This design was run with a modified .lib file in place of the original IHP SG13G2 PDK's. Gate delays, capacitances and power were changed (see the excerpt below), so these are not the results of the original IHP SG13G2. The PDK's .lef, .gds and wire RC files are unchanged.

`src/rtl/sseg_sched_pkg.sv`:
```
// Shared types and constants for the seven-segment scan scheduler.
package sseg_sched_pkg;

  typedef enum logic {ST_DEAD = 1'b0, ST_ON = 1'b1} slot_state_t;

  localparam int NUM_DIGITS = 8;
  localparam int DIGIT_W    = 4;

  typedef logic [DIGIT_W-1:0] nibble_t;

  function automatic nibble_t get_nibble(input logic [NUM_DIGITS*DIGIT_W-1:0] word,
                                         input logic [2:0] idx);
    return word[idx*DIGIT_W +: DIGIT_W];
  endfunction

endpackage

```
`src/rtl/sseg_lz_mask.sv`:
```
// Leading-zero mask: digit i is blanked when blanking is enabled and nibbles i..7 are all zero.
module sseg_lz_mask
  import sseg_sched_pkg::*;
(
  input  logic [NUM_DIGITS*DIGIT_W-1:0] shadow,
  input  logic                          blank_lz,
  output logic [NUM_DIGITS-1:0]         lz
);

  // Digit 0 always shows, so its own nibble never influences the mask.
  logic unused_low;
  assign unused_low = ^shadow[DIGIT_W-1:0];

  assign lz[0] = 1'b0;

  for (genvar gi = 1; gi < NUM_DIGITS; gi++) begin : g_lz
    assign lz[gi] = blank_lz && (shadow[NUM_DIGITS*DIGIT_W-1:gi*DIGIT_W] == '0);
  end

endmodule

```
`src/rtl/sseg_scan_scheduler.sv`:
```
// Eight-digit seven-segment scan scheduler: slot timing, dead time, PWM, masking,
// leading-zero blanking and frame-synchronous value loading.
module sseg_scan_scheduler
  import sseg_sched_pkg::*;
#(
  parameter int TICKS_PER_DIGIT = 100_000,
  parameter int DEAD_TICKS      = 1_000,
  parameter int NUM_DIGITS      = 8
) (
  input  logic                    clk,
  input  logic                    rst,
  input  logic [31:0]             hex_in,
  input  logic                    load,
  input  logic [NUM_DIGITS-1:0]   digit_en,
  input  logic                    blank_lz,
  input  logic [3:0]              brightness,
  output logic [2:0]              anode_index,
  output logic [3:0]              hex_out,
  output logic                    is_led_on,
  output logic                    frame_done
);

  localparam int CNT_W = $clog2(TICKS_PER_DIGIT);
  localparam int IDX_W = $clog2(NUM_DIGITS);
  localparam logic [CNT_W-1:0] LAST_CNT   = CNT_W'(TICKS_PER_DIGIT - 1);
  localparam logic [CNT_W-1:0] DEAD_CNT   = CNT_W'(DEAD_TICKS);
  localparam logic [IDX_W-1:0] LAST_DIGIT = IDX_W'(NUM_DIGITS - 1);

  logic [CNT_W-1:0] slot_cnt_reg, slot_cnt_next;
  logic [IDX_W-1:0] digit_reg, digit_next;
  slot_state_t      state_reg, state_next;
  logic [31:0]      shadow_reg, shadow_next;
  logic [31:0]      pending_reg, pending_next;
  logic             pending_valid_reg, pending_valid_next;
  logic             frame_end;

  logic [NUM_DIGITS-1:0] lz_next;
  logic [3:0]            on_phase;
  nibble_t               hex_next;
  logic                  led_next;
  logic                  frame_done_next;

  logic [2:0] anode_reg;
  nibble_t    hex_reg;
  logic       led_reg;
  logic       frame_done_reg;

  always_comb begin
    frame_end     = (slot_cnt_reg == LAST_CNT) && (digit_reg == LAST_DIGIT);
    slot_cnt_next = slot_cnt_reg + 1'b1;
    digit_next    = digit_reg;
    if (slot_cnt_reg == LAST_CNT) begin
      slot_cnt_next = '0;
      digit_next    = (digit_reg == LAST_DIGIT) ? '0 : digit_reg + 1'b1;
    end
  end

  // A load landing on the boundary cycle bypasses pending and goes straight to shadow.
  always_comb begin
    shadow_next        = shadow_reg;
    pending_next       = pending_reg;
    pending_valid_next = pending_valid_reg;
    if (load) pending_next = hex_in;
    if (frame_end) begin
      pending_valid_next = 1'b0;
      if (load)                   shadow_next = hex_in;
      else if (pending_valid_reg) shadow_next = pending_reg;
    end else if (load) begin
      pending_valid_next = 1'b1;
    end
  end

  always_ff @(posedge clk or posedge rst) begin
    if (rst) begin
      slot_cnt_reg      <= '0;
      digit_reg         <= '0;
      shadow_reg        <= '0;
      pending_reg       <= '0;
      pending_valid_reg <= 1'b0;
    end else begin
      slot_cnt_reg      <= slot_cnt_next;
      digit_reg         <= digit_next;
      shadow_reg        <= shadow_next;
      pending_reg       <= pending_next;
      pending_valid_reg <= pending_valid_next;
    end
  end

  always_ff @(posedge clk or posedge rst) begin
    if (rst) state_reg <= ST_DEAD;
    else     state_reg <= state_next;
  end

  always_comb begin
    state_next = (slot_cnt_next < DEAD_CNT) ? ST_DEAD : ST_ON;
  end

  sseg_lz_mask u_lz_mask (
    .shadow   (shadow_next),
    .blank_lz (blank_lz),
    .lz       (lz_next)
  );

  // Outputs are computed from next-cycle state so the flops line up with slot_cnt_reg.
  always_comb begin
    on_phase        = 4'(slot_cnt_next - DEAD_CNT);
    hex_next        = get_nibble(shadow_next, 3'(digit_next));
    led_next        = (state_next == ST_ON) && digit_en[digit_next] && !lz_next[digit_next]
                      && (on_phase <= brightness);
    frame_done_next = (slot_cnt_next == LAST_CNT) && (digit_next == LAST_DIGIT);
  end

  always_ff @(posedge clk or posedge rst) begin
    if (rst) begin
      anode_reg      <= '0;
      hex_reg        <= '0;
      led_reg        <= 1'b0;
      frame_done_reg <= 1'b0;
    end else begin
      anode_reg      <= 3'(digit_next);
      hex_reg        <= hex_next;
      led_reg        <= (state_reg == ST_DEAD || state_reg == ST_ON) && led_next;
      frame_done_reg <= frame_done_next;
    end
  end

  assign anode_index = anode_reg;
  assign hex_out     = hex_reg;
  assign is_led_on   = led_reg;
  assign frame_done  = frame_done_reg;

endmodule
```
`config.mk`:
```
export PLATFORM = ihp-sg13g2
export DESIGN_NAME = sseg_scan_scheduler
export DESIGN_NICKNAME = d
export VERILOG_FILES = /design/src/rtl/sseg_sched_pkg.sv /design/src/rtl/sseg_lz_mask.sv /design/src/rtl/sseg_scan_scheduler.sv
export SDC_FILE = /design/constraint.sdc
export NUM_CORES = 1
export LEC_CHECK = 0
export ABC_AREA = 1
export BUFFER_PORTS_ARGS = -buffer_cell sg13g2_buf_4
export CAP_MARGIN = 20
export CORE_MARGIN = 20
export CORE_UTILIZATION = 55
export CTS_BUF_LIST = sg13g2_buf_4 sg13g2_buf_8
export DETAILED_ROUTE_END_ITERATION = 6
export LIB_FILES = /design/modified/sg13g2_stdcell_typ_1p20V_25C.lib
export PLACE_DENSITY = 0.89
export SYNTH_ARGS = -nofsm -noshare
export SYNTH_HDL_FRONTEND = slang
export SYNTH_SLANG_ARGS = --single-unit
```
`constraint.sdc`:
```
create_clock -name clk -period 2.2 [get_ports clk]
set_input_delay 0 -clock clk [delete_from_list [all_inputs] [get_ports clk]]
set_output_delay 0 -clock clk [all_outputs]
set_load 0.05 [all_outputs]
```
`ihp-sg13g2_excerpts/config.mk`:
```
# From ihp-sg13g2/config.mk (excerpt)
# A value set with ?= is a default, which the design's own settings replace.
export DONT_USE_CELLS += \
sg13g2_lgcp_1 \
sg13g2_sighold \
sg13g2_slgcp_1 \
sg13g2_dfrbp_2
export IO_PLACER_V ?= Metal2
export IO_PLACER_H ?= Metal3
export CORE_MARGIN ?= 17.5
export PLACE_DENSITY ?= 0.65
export MIN_ROUTING_LAYER    ?= Metal2
export MAX_ROUTING_LAYER    ?= Metal5
```
`ihp-sg13g2_excerpts/tech.lef`:
```
# From ihp-sg13g2/lef/sg13g2_tech.lef (excerpt)
LAYER Metal1
  TYPE ROUTING ;
  DIRECTION HORIZONTAL ;
  PITCH 0.42 ;
  WIDTH 0.16 ;
END Metal1
LAYER Metal2
  TYPE ROUTING ;
  DIRECTION VERTICAL ;
  PITCH 0.48 ;
  WIDTH 0.20 ;
END Metal2
LAYER Metal3
  TYPE ROUTING ;
  DIRECTION HORIZONTAL ;
  PITCH 0.42 ;
  WIDTH 0.20 ;
END Metal3
LAYER Metal4
  TYPE ROUTING ;
  DIRECTION VERTICAL ;
  PITCH 0.48 ;
  WIDTH 0.20 ;
END Metal4
LAYER Metal5
  TYPE ROUTING ;
  DIRECTION HORIZONTAL ;
  PITCH 0.42 ;
  WIDTH 0.20 ;
END Metal5
# From ihp-sg13g2/lef/sg13g2_stdcell.lef (excerpt)
SITE CoreSite
  CLASS CORE ;
  SIZE 0.48 BY 3.78 ;
END CoreSite
```
`ihp-sg13g2_excerpts/setRC.tcl`:
```
# From ihp-sg13g2/setRC.tcl (excerpt)
# Resistance in kohm and capacitance in pF, per um of wire. Final timing uses extracted values instead.
set_layer_rc -layer Metal2 -resistance 2.53519E-03 -capacitance 1.69121E-04
set_layer_rc -layer Metal3 -resistance 1.54329E-03 -capacitance 1.82832E-04
set_layer_rc -layer Metal4 -resistance 6.31424E-04 -capacitance 1.66454E-04
set_layer_rc -layer Metal5 -resistance 6.84051E-04 -capacitance 8.57431E-05
set_wire_rc -signal -resistance 2.07259E-03 -capacitance 1.73072E-04
set_wire_rc -clock -resistance 2.48603E-03 -capacitance 1.44812E-04
```
`ihp-sg13g2_excerpts/modified/cells.lib`:
```
/* modified .lib: these are not the original PDK's values */
/* Excerpt of the modified library that the flow read. It holds, for a selection of cell families,
   the type with the most instances after synthesis of the first run. Some cells of the worst setup
   path after layout of the first run are included. Some of that path's arcs have their delay table,
   with only the index points near the path's slews and loads. Where several tables fit an arc's
   edges, the slowest sets its delay; tables that set no delay on this path are left out. Further
   tables are examples, with their first few index points only. Other cells, attributes and tables
   are omitted. */
/* /design/modified/sg13g2_stdcell_typ_1p20V_25C.lib (modified) */
library (sg13g2_stdcell_typ_1p20V_25C) {
  delay_model : table_lookup;
  capacitive_load_unit (1,pf);
  leakage_power_unit : "1pW";
  time_unit : "1ns";
  voltage_unit : "1V";
  nom_voltage : 1.2;
  power_lut_template (POWER_7x7ds1) {
    variable_1 : input_transition_time;
    variable_2 : total_output_net_capacitance;
  }
  lu_table_template (TIMING_DELAY_7x7ds1) {
    variable_1 : input_net_transition;
    variable_2 : total_output_net_capacitance;
  }
  power_lut_template (passive_POWER_7x1ds1) {
    variable_1 : input_transition_time;
  }
  cell (sg13g2_a21oi_1) {
    area : 9.072;
    cell_leakage_power : 208.348;
    pin (Y) {
      direction : "output";
      function : "!((A1*A2)+B1)";
      max_capacitance : 0.3;
      timing () {
        related_pin : "A1";
        timing_sense : negative_unate;
        timing_type : combinational;
        cell_fall (TIMING_DELAY_7x7ds1) {
          index_1 ("0.0186, 0.0966, 0.174");
          index_2 ("0.001, 0.0234");
          values ( \
            "0.0323795, 0.110107", \
            "0.0562787, 0.144555", \
            "0.0712304, 0.174854" \
          );
        }
      }
      internal_power () {
        related_pin : "B1";
        rise_power (POWER_7x7ds1) {
          index_1 ("0.0186, 0.0966, 0.174");
          index_2 ("0.001, 0.0234, 0.039");
          values ( \
            "0.00220478, 0.00264468, 0.0026041", \
            "0.00214634, 0.00240001, 0.00244723", \
            "0.00229774, 0.00232475, 0.00238325" \
          );
        }
      }
    }
    pin (A1) {
      direction : "input";
      capacitance : 0.00430991;
    }
    pin (A2) {
      direction : "input";
      capacitance : 0.00436077;
    }
    pin (B1) {
      direction : "input";
      capacitance : 0.00411595;
    }
  }
  cell (sg13g2_buf_1) {
    area : 7.2576;
    cell_leakage_power : 161.063;
    pin (X) {
      direction : "output";
      function : "A";
      max_capacitance : 0.3;
      timing () {
        related_pin : "A";
        timing_sense : positive_unate;
        timing_type : combinational;
        cell_fall (TIMING_DELAY_7x7ds1) {
          index_1 ("0.0186, 0.0966, 0.174");
          index_2 ("0.039, 0.0648");
          values ( \
            "0.109936, 0.154129", \
            "0.136355, 0.180584", \
            "0.152862, 0.197209" \
          );
        }
      }
    }
    pin (A) {
      direction : "input";
      capacitance : 0.00314611;
    }
  }
  cell (sg13g2_dfrbpq_1) {
    area : 48.9888;
    cell_leakage_power : 510.516;
    pin (Q) {
      direction : "output";
      function : "IQ";
      max_capacitance : 0.3;
      timing () {
        related_pin : "CLK";
        timing_sense : non_unate;
        timing_type : rising_edge;
        cell_rise (TIMING_DELAY_7x7ds1) {
          index_1 ("0.0186, 0.0966");
          index_2 ("0.0234, 0.039");
          values ( \
            "0.206047, 0.246331", \
            "0.241523, 0.281915" \
          );
        }
      }
    }
    pin (CLK) {
      direction : "input";
      capacitance : 0.00396064;
      internal_power () {
        rise_power (passive_POWER_7x1ds1) {
          index_1 ("0.0186, 0.0966, 0.174");
          values ( \
            "0.0113782, 0.0109803, 0.0110075" \
          );
        }
      }
    }
    pin (D) {
      direction : "input";
      capacitance : 0.00203006;
    }
    pin (RESET_B) {
      direction : "input";
      capacitance : 0.00727392;
    }
    ff (IQ,IQN) {
      clear : "RESET_B'";
      clocked_on : "CLK";
      next_state : "D";
    }
  }
  cell (sg13g2_inv_1) {
    area : 5.4432;
    cell_leakage_power : 110.256;
    pin (Y) {
      direction : "output";
      function : "!(A)";
      max_capacitance : 0.3;
    }
    pin (A) {
      direction : "input";
      capacitance : 0.00392841;
    }
  }
  cell (sg13g2_inv_4) {
    area : 10.8864;
    pin (Y) {
      direction : "output";
      function : "!(A)";
      max_capacitance : 1.2;
      timing () {
        related_pin : "A";
        timing_sense : negative_unate;
        timing_type : combinational;
        cell_fall (TIMING_DELAY_7x7ds1) {
          index_1 ("0.0966, 0.174");
          index_2 ("0.001, 0.0936, 0.156");
          values ( \
            "0.0204674, 0.0753133, 0.0995622", \
            "0.0255577, 0.0970413, 0.125675" \
          );
        }
      }
    }
    pin (A) {
      direction : "input";
      capacitance : 0.0153729;
    }
  }
  cell (sg13g2_mux2_1) {
    area : 18.144;
    cell_leakage_power : 278.363;
    pin (X) {
      direction : "output";
      function : "(!S*A0)+(S*A1)";
      max_capacitance : 0.3;
      timing () {
        related_pin : "A0";
        timing_sense : positive_unate;
        timing_type : combinational;
        cell_rise (TIMING_DELAY_7x7ds1) {
          index_1 ("0.0186, 0.0966, 0.174");
          index_2 ("0.001, 0.0234");
          values ( \
            "0.0715415, 0.135491", \
            "0.103701, 0.167952", \
            "0.125585, 0.190644" \
          );
        }
      }
    }
    pin (A0) {
      direction : "input";
      capacitance : 0.00392058;
    }
    pin (A1) {
      direction : "input";
      capacitance : 0.0040673;
    }
    pin (S) {
      direction : "input";
      capacitance : 0.00712094;
    }
  }
  cell (sg13g2_nand2_1) {
    area : 7.2576;
    cell_leakage_power : 147.055;
    pin (Y) {
      direction : "output";
      function : "!(A*B)";
      max_capacitance : 0.3;
      timing () {
        related_pin : "A";
        timing_sense : negative_unate;
        timing_type : combinational;
        cell_fall (TIMING_DELAY_7x7ds1) {
          index_1 ("0.0186, 0.0966");
          index_2 ("0.001, 0.0234, 0.039");
          values ( \
            "0.0307523, 0.126625, 0.191641", \
            "0.0539898, 0.168911, 0.234781" \
          );
        }
      }
    }
    pin (A) {
      direction : "input";
      capacitance : 0.00430004;
    }
    pin (B) {
      direction : "input";
      capacitance : 0.0044374;
    }
  }
  cell (sg13g2_nor2_1) {
    area : 7.2576;
    cell_leakage_power : 125.214;
    pin (Y) {
      direction : "output";
      function : "!(A+B)";
      max_capacitance : 0.3;
      internal_power () {
        related_pin : "B";
        rise_power (POWER_7x7ds1) {
          index_1 ("0.0186, 0.0966");
          index_2 ("0.001, 0.0234");
          values ( \
            "0.00257644, 0.00305833", \
            "0.00248022, 0.00276618" \
          );
        }
      }
    }
    pin (A) {
      direction : "input";
      capacitance : 0.00319271;
    }
    pin (B) {
      direction : "input";
      capacitance : 0.00306501;
    }
  }
  cell (sg13g2_nor2_2) {
    area : 10.8864;
    pin (Y) {
      direction : "output";
      function : "!(A+B)";
      max_capacitance : 0.3;
      timing () {
        related_pin : "B";
        timing_sense : negative_unate;
        timing_type : combinational;
        cell_rise (TIMING_DELAY_7x7ds1) {
          index_1 ("0.0186, 0.0966");
          index_2 ("0.001, 0.0234, 0.039");
          values ( \
            "0.0276442, 0.0883923, 0.129028", \
            "0.0459106, 0.118585, 0.160133" \
          );
        }
      }
    }
    pin (A) {
      direction : "input";
      capacitance : 0.00609349;
    }
    pin (B) {
      direction : "input";
      capacitance : 0.00588454;
    }
  }
  cell (sg13g2_o21ai_1) {
    area : 9.072;
    cell_leakage_power : 178.562;
    pin (Y) {
      direction : "output";
      function : "!((A1+A2)*B1)";
      max_capacitance : 0.3;
      timing () {
        related_pin : "B1";
        timing_sense : negative_unate;
        timing_type : combinational;
        when : "(!A1 * A2)";
        cell_rise (TIMING_DELAY_7x7ds1) {
          index_1 ("0.0186, 0.0966, 0.174, 0.3294");
          index_2 ("0.001, 0.0234, 0.039");
          values ( \
            "0.0241144, 0.095554, 0.143659", \
            "0.0459926, 0.135476, 0.184627", \
            "0.0575113, 0.168774, 0.221951", \
            "0.0738365, 0.22225, 0.286977" \
          );
        }
      }
    }
    pin (A1) {
      direction : "input";
      capacitance : 0.00468645;
    }
    pin (A2) {
      direction : "input";
      capacitance : 0.00464343;
    }
    pin (B1) {
      direction : "input";
      capacitance : 0.00446139;
    }
  }
  cell (sg13g2_or2_1) {
    area : 9.072;
    cell_leakage_power : 134.427;
    pin (X) {
      direction : "output";
      function : "(A+B)";
      max_capacitance : 0.3;
      timing () {
        related_pin : "A";
        timing_sense : positive_unate;
        timing_type : combinational;
        cell_rise (TIMING_DELAY_7x7ds1) {
          index_1 ("0.0186, 0.0966");
          index_2 ("0.001, 0.0234, 0.039");
          values ( \
            "0.0315654, 0.068511, 0.0928334", \
            "0.052377, 0.0896157, 0.113968" \
          );
        }
      }
    }
    pin (A) {
      direction : "input";
      capacitance : 0.00301187;
    }
    pin (B) {
      direction : "input";
      capacitance : 0.00280249;
    }
  }
  cell (sg13g2_xor2_1) {
    area : 14.5152;
    cell_leakage_power : 290.163;
    pin (X) {
      direction : "output";
      function : "(A^B)";
      max_capacitance : 0.3;
      timing () {
        related_pin : "A";
        timing_sense : non_unate;
        timing_type : combinational;
        cell_rise (TIMING_DELAY_7x7ds1) {
          index_1 ("0.0186, 0.0966, 0.174");
          index_2 ("0.001, 0.0234, 0.039");
          values ( \
            "0.0546154, 0.17732, 0.261361", \
            "0.0812258, 0.208103, 0.292417", \
            "0.0975105, 0.234016, 0.319036" \
          );
        }
      }
    }
    pin (A) {
      direction : "input";
      capacitance : 0.00781357;
    }
    pin (B) {
      direction : "input";
      capacitance : 0.00698443;
    }
  }
}
```
The following results are with the modified .lib, not the original.
=== Use of the excerpt's cells after synthesis of the first run ===
{| class="wikitable"
|+ Instances and area
! library cell !! number !! area of all instances (um^2)
|-
| dfrbpq_1 || 91 || 4458.0
|-
| nor2_1 || 77 || 558.8
|-
| inv_1 || 72 || 391.9
|-
| a21oi_1 || 50 || 453.6
|-
| nand2_1 || 43 || 312.1
|-
| o21ai_1 || 41 || 372.0
|-
| mux2_1 || 20 || 362.9
|-
| or2_1 || 20 || 181.4
|-
| buf_1 || 14 || 101.6
|-
| nor2_2 || 5 || 54.4
|-
| xor2_1 || 2 || 29.0
|-
| inv_4 || 1 || 10.9
|-
| other types (17) || 86 || 897.9
|-
| all cells || 522 || 8184.5
|}

=== Worst setup path after layout of the first run, arc by arc ===
Loads are pin plus wire capacitance. Wire resistance can move a delay away from a plain table lookup.

* Path type: reg2reg
* Clock arrival at the launching flip-flop: 0.2930 ns

{| class="wikitable"
|+ Arcs
! library cell !! arc !! transitions !! input wire delay (ns) !! slew at the input (ns) !! load (pF) !! arc delay (ns) !! arrival at the output (ns)
|-
| dfrbpq_1 || CLK to Q || rise to rise || 0.0000 || 0.0308 || 0.0305 || 0.2298 || 0.5227
|-
| inv_4 || A to Y || rise to fall || 0.0004 || 0.1203 || 0.0100 || 0.0278 || 0.5510
|-
| nor2_2 || B to Y || fall to rise || 0.0000 || 0.0189 || 0.0215 || 0.0833 || 0.6343
|-
| nand3_1 || A to Y || rise to fall || 0.0001 || 0.0916 || 0.0213 || 0.2046 || 0.8390
|-
| nor2_1 || A to Y || fall to rise || 0.0002 || 0.2015 || 0.0063 || 0.1055 || 0.9448
|-
| nand2_1 || A to Y || rise to fall || 0.0001 || 0.0771 || 0.0102 || 0.0933 || 1.0382
|-
| nor2_1 || B to Y || fall to rise || 0.0001 || 0.0774 || 0.0078 || 0.0855 || 1.1238
|-
| nor2_1 || B to Y || rise to fall || 0.0000 || 0.0788 || 0.0040 || 0.0426 || 1.1664
|-
| nor2_1 || B to Y || fall to rise || 0.0000 || 0.0433 || 0.0503 || 0.2966 || 1.4631
|-
| inv_1 || A to Y || rise to fall || 0.0009 || 0.3742 || 0.0098 || 0.0795 || 1.5434
|-
| buf_1 || A to X || fall to fall || 0.0000 || 0.0602 || 0.0508 || 0.1429 || 1.6864
|-
| buf_1 || A to X || fall to fall || 0.0016 || 0.1245 || 0.0399 || 0.1435 || 1.8314
|-
| o21ai_1 || B1 to Y || fall to rise || 0.0005 || 0.0992 || 0.0095 || 0.0806 || 1.9125
|-
| a21oi_1 || B1 to Y || rise to fall || 0.0002 || 0.1183 || 0.0093 || 0.0638 || 1.9765
|-
| a21oi_1 || B1 to Y || fall to rise || 0.0002 || 0.0644 || 0.0078 || 0.0840 || 2.0607
|-
| a21oi_1 || A1 to Y || rise to fall || 0.0001 || 0.0769 || 0.0129 || 0.0954 || 2.1562
|}

* Arrival: 2.1565 ns
* Data required time: 2.3678 ns
* Slack: 0.2113 ns

The following results are with the modified .lib, not the original.
==> results of run 1 <==
[area by class of cell]
type | count | area, sq um | share of cell area
Clock buffer | 17 | 391.9 | 0.03841
Multi-Input combinational cell | 336 | 3133 | 0.3071
Clock inverter | 5 | 27.22 | 0.002668
Timing Repair Buffer | 136 | 1767 | 0.1732
Inverter | 76 | 424.6 | 0.04161
Sequential cell | 91 | 4458 | 0.4370
[routing by layer]
metal,vias to the layer above,wire length [microns]
Metal3,152,6117
Metal5,-,0
Metal1,2028,-
Metal2,1764,8514
Metal4,0,881
[critical path: cells and delay by family, from the launching register on]
kind / cells / cell delay [ps]
AND/OR/NAND/NOR: 7 / 910
buffers and inverters: 4 / 390
AO/OA/AOI/OAI: 4 / 320
flip-flops: 1 / 230
[per-stage QoR]
stage	power, mW	cell area, sq um
after global placement	2.573	9114
after global routing	4.066	10200
after floorplan	2.483	8185
after detailed placement	2.580	9114
after CTS	3.978	10200
final	3.961	10200
[cells by family after synthesis]
logic type,synth area share
and+or+nand+nor,0.2197
AOI/OAI and AO/OA,0.1135
buffers and inverters,0.07249
DFF,0.5447
muxes,0.04434
xor gates and xnor gates,0.005320
[power breakdown]
part / switching (mW) / internal, mW / total, mW
clock network: 0.520 / 0.807 / 1.33
logic: 0.111 / 0.175 / 0.286
registers: 0.0151 / 2.33 / 2.35
[cell usage in the layout, fill, tap and decap left out, types with 20 or more instances in the layout]
cell           instances
a21oi_1               50
buf_1                 38
buf_4                 57
dfrbpq_1              91
dlygate4sd3_1         41
inv_1                 77
mux2_1                20
nand2_1               43
nor2_1                77
nor2b_1               26
o21ai_1               41
or2_1                 20
[worst paths after layout]
kind | end | slack [ps]
setup / recovery | hex_out[0]$_DFF_PP0_ | 210
hold / removal | pending_reg[31]$_DFFE_PP0P_ | 10
setup reg to reg | hex_out[0]$_DFF_PP0_ | 210
hold reg to reg | pending_reg[8]$_DFFE_PP0P_ | 270
max in group asynchronous | slot_cnt_reg[14]$_DFF_PP0_ | 1230
min in group asynchronous | pending_reg[18]$_DFFE_PP0P_ | 280
==> flow_summary.yaml, run 1 <==
synth:
  synth_top_area_cell: "dfrbpq_1"
  ys_seq_elements: 91
  synth.avg_cell_area_sq_um: 15.68
  syn_area_sq_um: 8185
  ys_seq_area_frac: 0.5447
  netlist_instances: 522
  syn_nets: 570
  synthDistinctLibCells: 29
  yosysMostFrequentCell: "dfrbpq_1"
  synth_top_cell_area_share: 0.5447
  synth-warning-count: 1
  synth_ff_type: "dfrbpq_1"
  synth_common_cells: "dfrbpq_1, nor2_1, inv_1, a21oi_1, nand2_1"
  synth_area_leaders: "dfrbpq_1, nor2_1, a21oi_1, inv_1, o21ai_1"
worst_setup_path:
  path_common_cell: "nor2_1"
  worstPathCellList: "inv_4 > nor2_2 > nand3_1 > nor2_1 > nand2_1 > nor2_1 > nor2_1 > nor2_1 > inv_1 > buf_1 > buf_1 > o21ai_1 > a21oi_1 > a21oi_1 > a21oi_1"
  arrival_ps: 2160
  cpMaxStageDelayCell: "nor2_1"
  rr_startpoint: "slot_cnt_reg[1]$_DFF_PP0_"
  cp_max_fo: 8
  crit_start: "slot_cnt_reg[1]$_DFF_PP0_"
  required_ps: 2370
  endpoint_kind: "flip-flop"
  cpPeakStageDelay_ps: 300
  startpoint_type: "flip-flop"
  r2r_cells: 15
  worstSetupPathType: "reg -> reg"
detailed_routing:
  drtIter0Drc: 202
  drc: 0
  via_per_inst: 5.967
  dr.pass1.iters: 5
  postRouteAntennaNets: 0
  drt-wirelength-per-cell_microns: 23.47
  wl_mm: 15.51
  vias: 3944
clocking:
  clk_latency_ps: 290
  cts_tree: "done"
  clkTransAtPathRegs_ps: 30
  cts_made_buffers: 17
  cts_setup_buffers: 0
  cts_max_level: 4
  clock_sinks: 91
  clockBufferDepth: 2
  ctsRootBufferMaster: "buf_4"
  hold_buffers: 41
  post_cts_resize_count: 0
hold_path:
  hold_path.class: "in -> reg"
  hold_depth: 3
  min-delay-start: "load"
timing:
  maxSlewViolCount: 0
  setup_viol: 0
  tns_ps: 0
  finalHoldViolCount: 0
  fin_ws_ps: 211.3
  tightest_slew_ps: 374.2
  finClkSkew_ps: 5.706
  fin_crit_sh: 0.9040
  min_period_ps: 1989
  hold_slack_ps: 13.36
  rsz0062_at_grt: "false"
  max_freq_mhz: 502.8
  fanout_violations: 1
  max-slew-margin-rel: 0.8508
layout:
  fillerInstances: 617
  final_nets: 706
  fin_util: 0.7169
  drive_above_1_share: 0.1362
  fin_cells: 661
  syn_to_final_growth_pct: 24.65
  num_antenna_cells: 0
place:
  routabilityCongestion: 0.4927
  hpwl_mm: 11.88
  dp_cells: 598
  pre_cts_slack_ps: 289.7
  port_buffers: 56
die:
  die_height_microns: 162.0
  die_area_sq_um: 26240
  die_w_microns: 162.0
  tap_cells: 0
  start_util: 0.5752
  ios: 57
  row_count: 31
  core_sq_um: 14230
global_route:
  grt_use_metal2: 0.2273
  grt_pass1_vias: 3939
  grt_use_metal3: 0.1159
  grt_pass1_wl_mm: 25.02
  grt_max_degree: 17
  grt_overflow: 0
  grt_usage: 0.08339
  gr-max-usage-layer: "Metal2"
  grtUsagemetal4: 0.004525
  antenna_found_initial: 0
run:
  maxCapViolCount: 0
power_and_ir_drop:
  power.density_nw_per_um2: 388.3
  irDropWorstVdd_mv: 5.119
  p_leak_nw: 580.2
status:
  violations: "max-fanout violations"
  status: "finished with violations"
No activity file was read; power rests on OpenSTA's default activity.
==> inputs of run 2 (changes only) <==
Settings changed: PLACE_DENSITY 0.89 to 0.78.
The following results are with the modified .lib, not the original.
==> flow_summary.yaml, run 2 (synthesized netlist as in run 1, its figures left out) <==
die:
  ios: 57
  row_count: 31
  core_sq_um: 14230
  die_area_sq_um: 26240
  tap_cells: 0
  start_util: 0.5752
  die_w_microns: 162.0
  die_height_microns: 162.0
worst_setup_path:
  startpoint_type: "flip-flop"
  arrival_ps: 2130
  required_ps: 2380
  path_common_cell: "nor2_1"
  cpPeakStageDelay_ps: 270
  worstSetupPathType: "reg -> reg"
  worstPathCellList: "inv_2 > nor2_2 > nand3_1 > nor2_1 > nand2_1 > nor2_1 > nor2_1 > nor2_1 > buf_1 > o21ai_1 > a21oi_1 > nor3_1 > nor2_1 > o21ai_1 > a21oi_1 > nor2b_1"
  cp_max_fo: 7
  cpMaxStageDelayCell: "nor2_1"
  endpoint_kind: "flip-flop"
layout:
  layout_commonest_cell: "dfrbpq_1"
  seq_area_sq_um: 4458
  drive_above_1_share: 0.1385
  multi_input_area_sq_um: 3133
  fillerInstances: 664
  fin_util: 0.7126
  design_area_sq_um: 10140
  final_nets: 702
  syn_to_final_growth_pct: 23.90
  layout_common_cells: "dfrbpq_1, inv_1, nor2_1"
  num_antenna_cells: 0
detailed_routing:
  wl_mm: 15.60
  drc: 0
  drt-wirelength-per-cell_microns: 23.75
  drtIter0Drc: 196
  via_per_inst: 5.858
  vias: 3849
  dr.pass1.iters: 4
  postRouteAntennaNets: 0
timing:
  setup_viol: 0
  rsz0062_at_grt: "false"
  fanout_violations: 1
  fin_ws_ps: 245.0
  finalHoldViolCount: 0
  max_freq_mhz: 511.5
  min_period_ps: 1955
  finClkSkew_ps: 9.006
  tns_ps: 0
  max-slew-margin-rel: 0.8651
  tightest_slew_ps: 338.4
  fin_crit_sh: 0.8886
  maxSlewViolCount: 0
status:
  violations: "max-fanout violations"
  status: "finished with violations"
power_and_ir_drop:
  internal_power_mw: 3.303
  p_sw_mw: 0.6411
  p_total_mw: 3.945
  combPwrFrac: 0.070
  pwr-share-clk: 0.335
  p_leak_nw: 562.4
  seq_power_share: 0.595
  p_sw_frac: 0.1625
  irDropWorstVdd_mv: 5.054
  power.density_nw_per_um2: 389.0
clocking:
  ctsRootBufferMaster: "buf_4"
  clk_latency_ps: 300
  clock_sinks: 91
  cts_setup_buffers: 0
  clockBufferDepth: 2
  post_cts_resize_count: 0
  hold_buffers: 36
  clkTransAtPathRegs_ps: 30
  cts_max_level: 4
  cts_tree: "done"
  cts_made_buffers: 17
run:
  maxCapViolCount: 0
global_route:
  grt_usage: 0.08460
  grt_pass1_vias: 3937
  antenna_found_initial: 0
  grt_overflow: 0
  grt_pass1_wl_mm: 25.34
  grt_max_degree: 17
place:
  port_buffers: 56
  pre_cts_slack_ps: 310.7
  routabilityCongestion: 0.4949
  hpwl_mm: 12.23
  dpl-instance-area_sq_um: 9134
hold_path:
  hold_path.class: "in -> reg"
-- run 2: cell count changes in the layout (fill, tap and decap cells not counted) --
| cell | change |
|---|---|
| buf_4 | +2 |
| buf_2 | -1 |
| dlygate4sd3_1 | -5 |
-- run 2: worst max-delay path, delay by kind of cell (launching register included) --
family / cells / cell delay, ps
buffers and inverters: 2 / 220
flip-flops: 1 / 210
AND/OR/NAND/NOR: 10 / 1090
AO/OA/AOI/OAI: 4 / 310
-- run 2: cell type report --
type / count / area share
clock buffers: 17 / 0.03865
clock inverters: 5 / 0.002684
inverters: 76 / 0.04187
multi-input cells: 336 / 0.3090
flip-flops and latches: 91 / 0.4396
repair buffers: 132 / 0.1682
-- run 2: per-layer routing --
layer / up-vias / track usage / routed length (microns)
Metal2: 1742 / 0.2198 / 8517
Metal5: - / 0 / 16
Metal3: 78 / 0.1294 / 6667
Metal4: 4 / 0 / 400
Metal1: 2025 / - / -
-- run 2: final timing paths --
kind	cells past startpoint	slack, ps	to	startpoint
worst max register to register	16	250	is_led_on$_DFF_PP0_	slot_cnt_reg[0]$_DFF_PP0_
min in group asynchronous	3	280	slot_cnt_reg[3]$_DFF_PP0_	rst
worst min-delay path	4	9	pending_reg[5]$_DFFE_PP0P_	load
max in group asynchronous	6	1330	pending_reg[4]$_DFFE_PP0P_	rst
worst max-delay path	16	250	is_led_on$_DFF_PP0_	slot_cnt_reg[0]$_DFF_PP0_
worst min register to register	2	280	pending_reg[8]$_DFFE_PP0P_	pending_reg[8]$_DFFE_PP0P_
-- run 2: power groups by stage --
stage	Clock (mW)	Sequential [mW]	Combinational (mW)
finish	1.32	2.35	0.274
global route	1.40	2.35	0.295
CTS	1.34	2.35	0.274
detailed placement	0	2.37	0.215
global placement	0	2.36	0.212
floorplan	0	2.37	0.115
-- run 2: metrics by stage --
step	instances	hold slack, ps
finish	657	9.341
global route	657	17.02
CTS	657	1.146
detailed placement	599	166.0
global placement	599	166.7
floorplan	522	110.5
